<file path="src/rtl/mem_port_arbiter.sv">
// Two-requester arbiter for a single-ported memory with one transaction in flight.
// Define ARB_ROUND_ROBIN_EN for round-robin arbitration; otherwise requester 0 has fixed priority.
module mem_port_arbiter #(
    parameter int W      = 32,
    parameter int ADDR_W = 32,
    parameter int RD_LAT = 2
) (
    input  logic              clk,
    input  logic              rst,
    input  logic              rd0,
    input  logic              wr0,
    input  logic [ADDR_W-1:0] addr0,
    input  logic [W-1:0]      wdata0,
    input  logic              rd1,
    input  logic              wr1,
    input  logic [ADDR_W-1:0] addr1,
    input  logic [W-1:0]      wdata1,
    output logic              gnt0,
    output logic              gnt1,
    output logic              rvalid0,
    output logic              rvalid1,
    output logic [W-1:0]      rdata,
    output logic              read,
    output logic              write,
    output logic [ADDR_W-1:0] readaddress,
    output logic [ADDR_W-1:0] writeaddress,
    output logic [W-1:0]      writedata,
    input  logic [W-1:0]      readdata
);

    typedef enum logic [1:0] {
        IDLE    = 2'd0,
        ISSUE   = 2'd1,
        WAIT_RD = 2'd2,
        RETURN  = 2'd3
    } state_t;

    localparam logic [3:0] LAT_LAST = 4'(RD_LAT - 1);

    state_t            state_r;
    logic [3:0]        lat_cnt_r;
    logic              owner_r;
    logic [1:0]        mask_r;
    logic              req0_s;
    logic              req1_s;
    logic              win_s;
    logic              win_wr_s;
    logic [ADDR_W-1:0] win_addr_s;
    logic [W-1:0]      win_wdata_s;

`ifdef ARB_ROUND_ROBIN_EN
    // Holds the requester favoured on a tie, i.e. the one that did not win last.
    logic              prio_r;
`endif

    function automatic logic pick_winner(input logic r0, input logic r1, input logic pref);
        logic w;
        if (r0 && r1) begin
            w = pref;
        end else if (r1) begin
            w = 1'b1;
        end else begin
            w = 1'b0;
        end
        return w;
    endfunction

    // Request qualification and winner selection; a granted requester is masked for one cycle.
    always_comb begin
        req0_s = (rd0 | wr0) & ~mask_r[0];
        req1_s = (rd1 | wr1) & ~mask_r[1];
`ifdef ARB_ROUND_ROBIN_EN
        win_s  = pick_winner(req0_s, req1_s, prio_r);
`else
        win_s  = pick_winner(req0_s, req1_s, 1'b0);
`endif
        if (win_s) begin
            win_wr_s    = wr1;
            win_addr_s  = addr1;
            win_wdata_s = wdata1;
        end else begin
            win_wr_s    = wr0;
            win_addr_s  = addr0;
            win_wdata_s = wdata0;
        end
    end

    // Transaction FSM with registered memory-side and requester-side outputs.
    always_ff @(posedge clk) begin
        if (rst) begin
            state_r      <= IDLE;
            lat_cnt_r    <= 4'd0;
            owner_r      <= 1'b0;
            mask_r       <= 2'b00;
            read         <= 1'b0;
            write        <= 1'b0;
            gnt0         <= 1'b0;
            gnt1         <= 1'b0;
            rvalid0      <= 1'b0;
            rvalid1      <= 1'b0;
            rdata        <= '0;
            writedata    <= '0;
            readaddress  <= '0;
            writeaddress <= '0;
`ifdef ARB_ROUND_ROBIN_EN
            prio_r       <= 1'b0;
`endif
        end else begin
            read    <= 1'b0;
            write   <= 1'b0;
            gnt0    <= 1'b0;
            gnt1    <= 1'b0;
            rvalid0 <= 1'b0;
            rvalid1 <= 1'b0;
            mask_r  <= 2'b00;
            case (state_r)
                IDLE: begin
                    if (req0_s || req1_s) begin
                        owner_r <= win_s;
                        gnt0    <= ~win_s;
                        gnt1    <= win_s;
                        // A write wins over a simultaneous read; the read stays requested.
                        if (win_wr_s) begin
                            write        <= 1'b1;
                            writeaddress <= win_addr_s;
                            writedata    <= win_wdata_s;
                        end else begin
                            read        <= 1'b1;
                            readaddress <= win_addr_s;
                        end
`ifdef ARB_ROUND_ROBIN_EN
                        prio_r  <= ~win_s;
`endif
                        state_r <= ISSUE;
                    end else begin
                        state_r <= IDLE;
                    end
                end
                ISSUE: begin
                    mask_r    <= owner_r ? 2'b10 : 2'b01;
                    lat_cnt_r <= 4'd0;
                    if (read) begin
                        state_r <= WAIT_RD;
                    end else begin
                        state_r <= IDLE;
                    end
                end
                WAIT_RD: begin
                    if (lat_cnt_r == LAT_LAST) begin
                        rdata   <= readdata;
                        rvalid0 <= ~owner_r;
                        rvalid1 <= owner_r;
                        state_r <= RETURN;
                    end else begin
                        lat_cnt_r <= lat_cnt_r + 4'd1;
                        state_r   <= WAIT_RD;
                    end
                end
                RETURN: begin
                    state_r <= IDLE;
                end
                default: begin
                    state_r <= IDLE;
                end
            endcase
        end
    end

endmodule

</file>
<file path="config.mk">
export PLATFORM = asap7
export DESIGN_NAME = mem_port_arbiter
export DESIGN_NICKNAME = d
export VERILOG_FILES = /design/src/rtl/mem_port_arbiter.sv
export SDC_FILE = /design/constraint.sdc
export NUM_CORES = 1
export LEC_CHECK = 0
export ABC_CLOCK_PERIOD_IN_PS = 300
export BUFFER_PORTS_ARGS = -buffer_cell BUFx4_ASAP7_75t_R
export CAP_MARGIN = 40
export CORE_ASPECT_RATIO = 1.4
export CORE_MARGIN = 1
export CORE_UTILIZATION = 57
export CORNER = BC
export DETAILED_ROUTE_END_ITERATION = 10
export PLACE_DENSITY = 0.95
export SETUP_SLACK_MARGIN = 50.0
export SLEW_MARGIN = 20
export SYNTH_ARGS = -nofsm -noshare
export SYNTH_HDL_FRONTEND = slang
export SYNTH_SLANG_ARGS = --single-unit
</file>
<file path="constraint.sdc">
# times in ps, capacitances in fF
create_clock -name clk -period 300 [get_ports clk]
set_clock_uncertainty 5 [all_clocks]
set_input_delay 90 -clock clk [delete_from_list [all_inputs] [get_ports clk]]
set_output_delay 90 -clock clk [all_outputs]
set_load 2 [all_outputs]
</file>
==> reports/summary.txt, run 1 <==
vias per cell = 7.420
Startpoint Class = flop
CTS root buf = BUFx4
fin nets = 1278
worst skew pair latency = 62 ps
setup bufs post-CTS = 0
initial DRC count = 282
PortBufs = 299
die area = 271.8 um2
CP top delay family = simple AND/OR/NAND/NOR gates
vias after detailed routing = 9267
CP Class = flop to flop
Final ANT Viol Nets = 0
Fin. Hold Viols = 0
Int Power = 1.702 mW
CTS tree = built
DRC Markers = 0
min Tclk post-route = 229.3 ps
CP Capture Point = rdata[31]
R2R setup slack = 71 ps
dpl cells = 1219
GP Congestion = 0.5826
post_cts resized = 0
gr ovfl total = 0
CP Capture Type = flop
Cell Area, Synth = 119.2 um2
setup_tns = 0 ps
post-route core utilization = 74.22%
pre-CTS setup slack = 24.11 ps
Initial Util = 57.69%
most common cell after layout, fill and taps aside = BUFx4
CTS buffer count = 17
crit-path cells = INVx1 > OR4x2 > BUFx6f > NAND2x1 > OA211x2
Worst Max-Slew Pin Slew = 148.6 ps
Die Ht = 19.11 um
Reg2Reg Launch Point = state_r[0]
Fillers = 927
total track usage = 13.04%
Max-slew headroom = 53.55%
FF-to-FF path depth = 5
Worst path slowest cell = DFFHQNx1
Post-Syn Instances = 849
Top Ports = 300
RR Endpoint = rdata[31]
Setup WS post-layout = 70.67 ps
max incr delay on CP = 53 ps
Hold WC Path Type = flop to flop
most frequent cells in the layout = 300 x BUFx4, 144 x INVx1, 143 x DFFHQNx1, 97 x OA211x2, 71 x AND3x1
clock slew seen by the registers of the worst setup and hold paths = 12 ps
vias in the first global route = 8793
Mapped Nets = 1015
Max IR drop VDD = 5.403 mV
Reg power frac = 36.0%
Peak Freq = 4361 MHz
WL final = 2969 um
Gate power share = 31.8%
Max clock buf depth = 2
CP startpoint = state_r[0]
status = completed
WL/cell = 2.377 um
endpoints failing setup = 0
largest net degree at the start of global routing = 65
row count = 63
Die X = 14.22 um
DRT Pass-1 Iters = 3
Core ar. = 206.7 um2
pwr/cell area = 15480 nW/um2
first-pass GRT wire length = 4472 um
fraction of layout cells with a size suffix above 1 = 51.02%
MaxCap Viol Count = 0
Crit path buffers/inverters = 2
# H-tree levels = 4
sequential-to-total area share from yosys stat = 34.97%
Sw Share = 28.30%
Antenna diodes = 0
Critical Path AT = 276 ps
RSZ-0062 raised after global routing = no
Clock Power Share = 32.2%
worst path required time = 346 ps
Worst Path Max Fanout = 64
Seq cells post-synth = 143
Cell variety after synth = 26
Post-Synthesis Mean Instance Area = 0.1404 um2
Tot Pwr = 2.374 mW
period utilisation layout = 76.44%
Layout area overhead = 28.64%
DP Wirelength = 2274 um
hold-fix buffers at CTS = 0
YS warnings = 1
Net Switching = 0.6720 mW
Lkg Pwr = 89.00 nW
Final Non-Filler Cells = 1249
clock sink count = 143
max-slew violation count = 0
CP Depth = 5
==> how the worst min path moves through the flow <==
stage	from	end	slack [ps]	cells after the start
2_1_floorplan	owner_r	owner_r	38	1
3_3_place_gp	owner_r	owner_r	42	1
3_5_place_dp	owner_r	owner_r	42	1
4_1_cts	owner_r	rvalid0	40	1
5_1_grt	owner_r	mask_r[0]	40	1
6_report	owner_r	mask_r[0]	41	1
==> final cells by class <==
cell class | instances | area [um2] | area share [%]
sequential | 143 | 41.70 | 27.19
multi-input combinational | 470 | 62.08 | 40.48
tap | 126 | 3.674 | 2.395
clock inverter | 6 | 0.4957 | 0.3232
timing repair buffer | 335 | 34.13 | 22.25
inverter | 145 | 6.357 | 4.144
clock buffer | 24 | 4.943 | 3.222
==> worst register-to-register path, delay by kind of cell, from the launching register on <==
family | cells | stage delay (ps)
compound gates | 1 | 22
simple gates | 2 | 83
flops | 1 | 53
buf+inv | 2 | 56
==> kinds of logic (layout without fill, tap and decap cells) <==
| family | count (synthesis) | in the layout | synth area share, % |
|---|---|---|---|
| AOI/OAI and AO/OA | 341 | 341 | 42.36 |
| buffers and inverters | 236 | 510 | 12.99 |
| DFF | 143 | 143 | 34.97 |
| and+or+nand+nor | 129 | 129 | 9.685 |
==> stage by stage <==
step / hold slack (ps) / cell area (um2)
finish: 40.98 / 153.4
global route: 40.47 / 153.4
floorplan: 37.67 / 119.2
global placement: 42.05 / 147.9
detailed placement: 42.33 / 147.9
CTS: 39.90 / 153.4
==> routing by layer <==
layer	share of wire, %	vias to the layer above	global-route usage (%)	wire length, um
M1	-	3509	-	-
M2	31	4807	26.43	908
M3	49	754	26.32	1451
M4	14	195	5.780	402
M5	6.9	2	5.388	204
M6	0.067	0	0	2
M7	0	-	0	0
==> power by group through the flow <==
stage | registers, mW | clock network (mW) | logic, mW
6_report | 0.854 | 0.764 | 0.756
5_1_grt | 0.856 | 0.790 | 0.779
4_1_cts | 0.854 | 0.769 | 0.755
3_5_place_dp | 0.875 | 0 | 0.752
3_3_place_gp | 0.874 | 0 | 0.741
2_1_floorplan | 0.870 | 0 | 0.540
==> synth_stat cells <==
cell	number	share of area, %
AND2x2	4	0.29
AND3x1	71	5.2
AND4x1	2	0.17
AO21x1	68	5.0
AO31x2	64	13
AOI211x1	32	4.7
AOI21x1	38	3.7
AOI221x1	1	0.17
BUFx12f	7	1.5
BUFx2	47	2.9
BUFx3	26	1.9
BUFx6f	11	1.3
DFFHQNx1	143	35
INVx1	145	5.3
NAND2x1	35	2.6
NAND2x2	1	0.12
NAND3x1	1	0.13
NOR2x1	3	0.22
OA211x2	97	9.5
OA21x2	5	0.43
OA31x2	33	6.1
OAI21x1	3	0.29
OR2x2	1	0.073
OR3x1	5	0.37
OR4x1	5	0.43
OR5x1	1	0.098
==> sequential cells by signal, summed over array words and instances, names as in the netlist <==
register and count:
owner_r 1, write 1, lat_cnt_r 4, readaddress 32, gnt1 1, read 1, gnt0 1, rvalid0 1
writedata 32, rvalid1 1, state_r 2, writeaddress 32, mask_r 2, rdata 32
Note: power is estimated with default switching activity, not from simulation.
==> run 2, diff against run 1 <==
--- a/config.mk
+++ b/config.mk
@@ -5,15 +5,16 @@
 export SDC_FILE = /design/constraint.sdc
 export NUM_CORES = 1
 export LEC_CHECK = 0
-export ABC_CLOCK_PERIOD_IN_PS = 300
+export ABC_AREA = 1
+export ABC_CLOCK_PERIOD_IN_PS = 190
 export BUFFER_PORTS_ARGS = -buffer_cell BUFx4_ASAP7_75t_R
 export CAP_MARGIN = 40
 export CORE_ASPECT_RATIO = 1.4
 export CORE_MARGIN = 1
-export CORE_UTILIZATION = 57
+export CORE_UTILIZATION = 47
 export CORNER = BC
 export DETAILED_ROUTE_END_ITERATION = 10
-export PLACE_DENSITY = 0.95
+export PLACE_DENSITY = 0.9
 export SETUP_SLACK_MARGIN = 50.0
 export SLEW_MARGIN = 20
 export SYNTH_ARGS = -nofsm -noshare
==> constraint.sdc (replaced) <==
# times in ps, capacitances in fF
create_clock -name clk -period 190 [get_ports clk]
set_clock_uncertainty 5 [all_clocks]
set_input_delay 57 -clock clk [delete_from_list [all_inputs] [get_ports clk]]
set_output_delay 57 -clock clk [all_outputs]
set_load 2 [all_outputs]
==> run 2 against run 1 <==
  * The flow now finishes with violations (setup timing)
  * First-iteration DRC count fell by 62%
  * Sequential power rose by 53%
  * Global-route usage fell by 0.39 points
  * Sequential share of layout area fell by 5.1 points
  * Critical path depth rose by 5
  * Clock-buffer cell count rose by 2
==> reports/summary.txt, run 2 <==
max incr delay on CP = 40 ps
largest net degree at the start of global routing = 29
vias in the first global route = 9701
pwr/cell area = 22020 nW/um2
asr flop ratio synth = 0%
top cells by count, synth = 180 x INVx1, 177 x NAND2x1, 143 x DFFHQNx1
Worst Max-Slew Pin Slew = 95.68 ps
Antenna diodes = 0
CTS tree = built
Max clock buf depth = 2
DRT Pass-1 Iters = 4
CP Class = flop to flop
dpl cell area = 150.8 um2
area share of and/or/nand/nor cells after synthesis = 24.79%
worst path required time = 239 ps
status = finished with violations
period utilisation layout = 104.3%
share of the synthesized area in the top cell type = 37.67%
WL final = 3513 um
CP Capture Type = flop
Int Power = 2.894 mW
Die Ht = 20.16 um
fraction of layout cells with a size suffix above 1 = 52.81%
Cell Area, Synth = 110.7 um2
Mapped Nets = 1113
clock slew seen by the registers of the worst setup and hold paths = 14 ps
XOR/XNOR Fraction of Synth Area = 0%
most common cell after layout, fill and taps aside = BUFx3
adder-cell share of the synthesized area = 0%
Final ANT Viol Nets = 0
WL/cell = 2.138 um
most frequent cells in the layout = 210 x BUFx3, 166 x BUFx4, 143 x INVx1, 143 x DFFHQNx1, 135 x OAI21x1
Top Ports = 300
Clock Power Share = 31.5%
Critical Path AT = 247 ps
gr ovfl total = 0
failing checks = setup timing
Max-slew headroom = 70.10%
Startpoint Class = flop
Seq cells post-synth = 143
Initial Util = 48.14%
vias per cell = 6.194
design area = 189.1 um2
Final Non-Filler Cells = 1643
clock sink count = 143
Net Switching = 1.270 mW
DRC Markers = 0
Core ar. = 230.0 um2
Gate power share = 37.0%
Reg power frac = 31.5%
die area = 301.8 um2
Max IR drop VDD = 9.733 mV
RSZ-0062 raised after global routing = yes
Setup WS post-layout = -8.182 ps
Die X = 14.97 um
M3 wire length = 1889 um
Sw Share = 30.50%
Post-Syn Instances = 947
worst skew pair latency = 62 ps
wire length on M2 = 1022 um
DP Wirelength = 2159 um
ys flop type = DFFHQNx1
sequential-to-total area share from yosys stat = 37.67%
Post-Synthesis Mean Instance Area = 0.1169 um2
M4 wire len = 389 um
# H-tree levels = 4
Worst path slowest cell = DFFHQNx1
dpl cells = 1389
max-slew violation count = 0
Hold WC Path Type = input port to flop
initial DRC count = 107
largest cells by area after synthesis = DFFHQNx1 38%, OAI21x1 14%, NAND2x1 14%
Cell variety after synth = 22
row count = 66
Layout area overhead = 70.80%
vias after detailed routing = 10180
Lkg Pwr = 143.6 nW
PortBufs = 299
Peak Freq = 5046 MHz
MaxCap Viol Count = 0
crit-path cells = INVx1 > AOI21x1 > OAI21x1 > BUFx3 > AOI21x1 > BUFx6f > BUFx6f > BUFx12f > OAI21x1 > NOR2x1
largest family of logic cells by synthesized area = compound AO/OA/AOI/OAI gates
fin nets = 1665
total track usage = 12.66%
Worst Path Max Fanout = 5
CTS root buf = BUFx4
area fraction in compound gates after synthesis = 26.22%
area leader, netlist = DFFHQNx1
most frequent cell after synthesis = INVx1
YS warnings = 1
GP Congestion = 0.5625
first-pass GRT wire length = 4869 um
CTS buffer count = 17
endpoints failing setup = 83
Fin. Hold Viols = 0
min Tclk post-route = 198.2 ps
run 2: changes by cell type in the layout (fill, tap and decap cells not counted), moves of 47 or more:
| cell | delta |
|---|---|
| BUFx3 | +182 |
| BUFx4 | -134 |
| OAI21x1 | +132 |
| AND3x1 | -68 |
| NOR2x2 | +48 |
| NOR2x1 | +64 |
| BUFx4f | +104 |
| AO21x1 | -67 |
| BUFx6f | +68 |
| OA211x2 | -97 |
| AO31x2 | -64 |
| NAND2x2 | +47 |
| NAND2x1 | +96 |
run 2: routing by layer:
layer	vias up	global-route usage [%]	part of all wire (%)
M5	2	5.126	6.0
M3	684	27.52	54
M4	179	5.449	11
M1	3980	-	-
M2	5331	23.39	29
M7	-	0	0
M6	0	0	0
run 2: stage by stage:
step / total power [mW] / utilization, % / hold slack, ps / TNS, ps / setup slack (ps)
finish: 4.164 / 82.22 / 8.448 / -268.0 / -8.182
global route: 4.253 / 82.22 / 5.848 / -1174 / -14.99
CTS: 3.948 / 76.75 / 7.382 / -25.67 / -1.640
detailed placement: 2.449 / 65.57 / 33.38 / -3569 / -40.37
global placement: 2.439 / 65.57 / 32.53 / -3387 / -38.18
floorplan: 2.072 / - / 31.82 / -1556 / -25.17
run 2: worst max-delay path: cells and delay by family (launching register included):
family,cells,cell delay [ps]
AO/OA/AOI/OAI,4,57
AND/OR/NAND/NOR,1,8
flip-flops,1,40
buffers and inverters,5,74
run 2: kinds of logic (layout without fill, tap and decap cells):
family / Yosys count / count (layout)
buffers and inverters: 240 / 803
AND/OR/NAND/NOR: 311 / 312
AO/OA/AOI/OAI: 253 / 253
flip-flops: 143 / 143
run 2: repair_timing:
action | 4_1_cts | 5_1_grt
hold buffers | 0 | 0
pin swaps | 33 | 68
endpoints found under the setup margin | 272 | 274
setup buffers | 135 | 67
cloned | 12 | 9
resized for setup | 261 | 104
run 2: power by group through the flow:
stage	combinational, mW	clock (mW)	sequential, mW
after floorplan	0.737	0	1.33
after global placement	1.10	0	1.34
after detailed placement	1.11	0	1.34
after CTS	1.33	1.31	1.31
after global routing	1.59	1.35	1.31
final	1.54	1.31	1.31
run 2: layout make-up:
type / instances / area [um2]
clock buffers: 26 / 5.555
clock inverters: 5 / 0.3937
fillers: 760 / 40.90
inverters: 182 / 8.602
multi-input cells: 565 / 62.15
flip-flops and latches: 143 / 41.70
well taps: 132 / 3.849
repair buffers: 590 / 66.83
run 2: worst paths after layout:
| path | from | endpoint | slack (ps) | cells after the start |
|---|---|---|---|---|
| worst max register to register | mask_r[1] | readaddress[23] | -8 | 10 |
| worst min-delay path | readdata[4] | rdata[4] | 8 | 2 |
| worst min register to register | owner_r | mask_r[0] | 35 | 1 |
| worst max-delay path | mask_r[1] | readaddress[23] | -8 | 10 |
==> run 3, diff against run 2 <==
--- a/config.mk
+++ b/config.mk
@@ -6,15 +6,15 @@
 export NUM_CORES = 1
 export LEC_CHECK = 0
 export ABC_AREA = 1
-export ABC_CLOCK_PERIOD_IN_PS = 190
+export ABC_CLOCK_PERIOD_IN_PS = 235
 export BUFFER_PORTS_ARGS = -buffer_cell BUFx4_ASAP7_75t_R
 export CAP_MARGIN = 40
 export CORE_ASPECT_RATIO = 1.4
 export CORE_MARGIN = 1
-export CORE_UTILIZATION = 47
+export CORE_UTILIZATION = 56
 export CORNER = BC
 export DETAILED_ROUTE_END_ITERATION = 10
-export PLACE_DENSITY = 0.9
+export PLACE_DENSITY = 0.95
 export SETUP_SLACK_MARGIN = 50.0
 export SLEW_MARGIN = 20
 export SYNTH_ARGS = -nofsm -noshare
==> constraint.sdc (replaced) <==
# times in ps, capacitances in fF
create_clock -name clk -period 235 [get_ports clk]
set_clock_uncertainty 5 [all_clocks]
set_input_delay 70.5 -clock clk [delete_from_list [all_inputs] [get_ports clk]]
set_output_delay 70.5 -clock clk [all_outputs]
set_load 2 [all_outputs]
==> run 3 against run 2 <==
  * The run now ends clean
  * Clock-buffer cell count decreased by 4
  * Sequential cell count is the same
  * Sequential share of layout area fell by 0.26 points
  * Largest cell class is now multi-input gates
  * Largest power group unchanged
  * Worst hold slack better by 12 ps
  * Register-to-register slack improved by 21 ps
  * Maximum frequency decreased by 11%
  * Clock power decreased by 17%
  * Routed wire length up 39%
  * Global-route usage up 5.3 points
  * Via count grew 13%
  * Die area decreased by 14%
==> reports/summary.txt, run 3 (synthesis results as in run 2) <==
status = completed
largest net degree at the start of global routing = 42
min Tclk post-route = 221.9 ps
Max IR drop VDD = 7.816 mV
Worst Max-Slew Pin Slew = 72.80 ps
Tot Pwr = 3.519 mW
hold-fix buffers at CTS = 0
Fillers = 163
Most Frequent Cell on Critical Path = BUFx6f
pre-CTS setup slack = -15.46 ps
Worst path slowest cell = DFFHQNx1
Max-slew headroom = 77.25%
hold_ws = 20.61 ps
Peak Freq = 4506 MHz
clock sink count = 143
wire length on M2 = 1190 um
area occupied by multi-input gates = 66.18 um2
WL final = 4866 um
total track usage = 17.93%
CTS buffer count = 17
first-pass GRT wire length = 5695 um
die area = 258.7 um2
period utilisation layout = 94.44%
Die Ht = 18.64 um
max incr delay on CP = 43 ps
DP Wirelength = 2078 um
vias after detailed routing = 11480
Antenna diodes = 0
CP Capture Type = flop
Startpoint Class = flop
DRT Pass-1 Iters = 4
post-route core utilization = 98.22%
setup_tns = 0 ps
Critical Path AT = 269 ps
vias per cell = 7.106
WL/cell = 3.011 um
gr ovfl total = 0
Int Power = 2.323 mW
GP Congestion = 0.5581
Highest Signal Layer = M7
Sw Share = 34.00%
vias in the first global route = 10360
max-slew violation count = 0
Net Switching = 1.196 mW
CP top delay family = buffers and inverters
initial DRC count = 145
Clock Power Share = 31.0%
CP Class = flop to flop
Gate power share = 38.7%
PortBufs = 299
endpoints failing setup = 0
DRC Markers = 0
Final ANT Viol Nets = 0
fin nets = 1647
most common cell after layout, fill and taps aside = BUFx3
Sequential Area = 41.70 um2
RSZ-0062 raised after global routing = yes
Crit path buffers/inverters = 5
# H-tree levels = 4
CTS tree = built
crit-path cells = INVx1 > AOI21x1 > BUFx3 > NAND2x2 > BUFx6f > BUFx6f > BUFx12f > OAI21x1 > NOR2x2 > NOR2x1
clock slew seen by the registers of the worst setup and hold paths = 15 ps
Reg power frac = 30.3%
Die X = 13.88 um
Layout area overhead = 72.80%
M3 wire length = 2640 um
Fin. Hold Viols = 0
row count = 61
Initial Util = 56.84%
Top Ports = 300
Hold WC Path Type = input port to flop
fraction of layout cells with a size suffix above 1 = 57.50%
Core ar. = 194.8 um2
most frequent cells in the layout = 212 x BUFx3, 166 x BUFx4, 143 x DFFHQNx1, 135 x INVx1, 135 x OAI21x1
Max clock buf depth = 2
Lkg Pwr = 144.3 nW
MaxCap Viol Count = 0
CTS root buf = BUFx4
Setup WS post-layout = 13.06 ps
M4 wire len = 531 um
worst skew pair latency = 63 ps
Worst Path Max Fanout = 8
pwr/cell area = 18400 nW/um2
worst path required time = 282 ps
-- run 3: changes by cell type in the layout (fill, tap and decap cells not counted), sizes merged --
cell     delta
BUF        -21
CKINVDC     +2
INV         +3
NAND2       -1
-- run 3: metrics by stage --
step | instance area [um2] | instances
final | 191.3 | 1616
after global routing | 191.3 | 1616
after CTS | 181.1 | 1541
after detailed placement | 147.8 | 1358
after global placement | 147.8 | 1358
after floorplan | 114.8 | 947
-- run 3: power groups by stage --
stage / combinational (mW) / sequential (mW) / clock (mW)
2_1_floorplan: 0.596 / 1.08 / 0
3_3_place_gp: 0.857 / 1.08 / 0
3_5_place_dp: 0.864 / 1.08 / 0
4_1_cts: 1.18 / 1.06 / 1.06
5_1_grt: 1.38 / 1.07 / 1.11
6_report: 1.36 / 1.07 / 1.09
-- run 3: layout make-up --
class,instances,share of cell area [%]
multi-input cells,564,34.59
repair buffers,573,33.84
flip-flops and latches,143,21.80
inverters,182,4.558
clock buffers,22,2.607
well taps,122,1.860
clock inverters,10,0.7469
-- run 3: worst paths after layout --
| kind | endpoint | slack, ps | from | cells past startpoint |
|---|---|---|---|---|
| max reg2reg | readaddress[31] | 13 | mask_r[1] | 10 |
| min reg2reg | lat_cnt_r[2] | 35 | lat_cnt_r[2] | 1 |
| min | rdata[7] | 21 | readdata[7] | 2 |
| max | readaddress[31] | 13 | mask_r[1] | 10 |
-- run 3: layer usage --
metal	global-route usage [%]	vias to the layer above
M3	43.04	1164
M4	5.612	371
M5	8.548	2
M1	-	3942
M2	29.47	6002
M6	0	2
M7	0	-
-- run 3: what timing repair did --
action,4_1_cts,5_1_grt
setup buffers,134,74
pin swaps,128,44
gates cloned,17,1
resized for setup,360,88
setup endpoints to repair,262,235
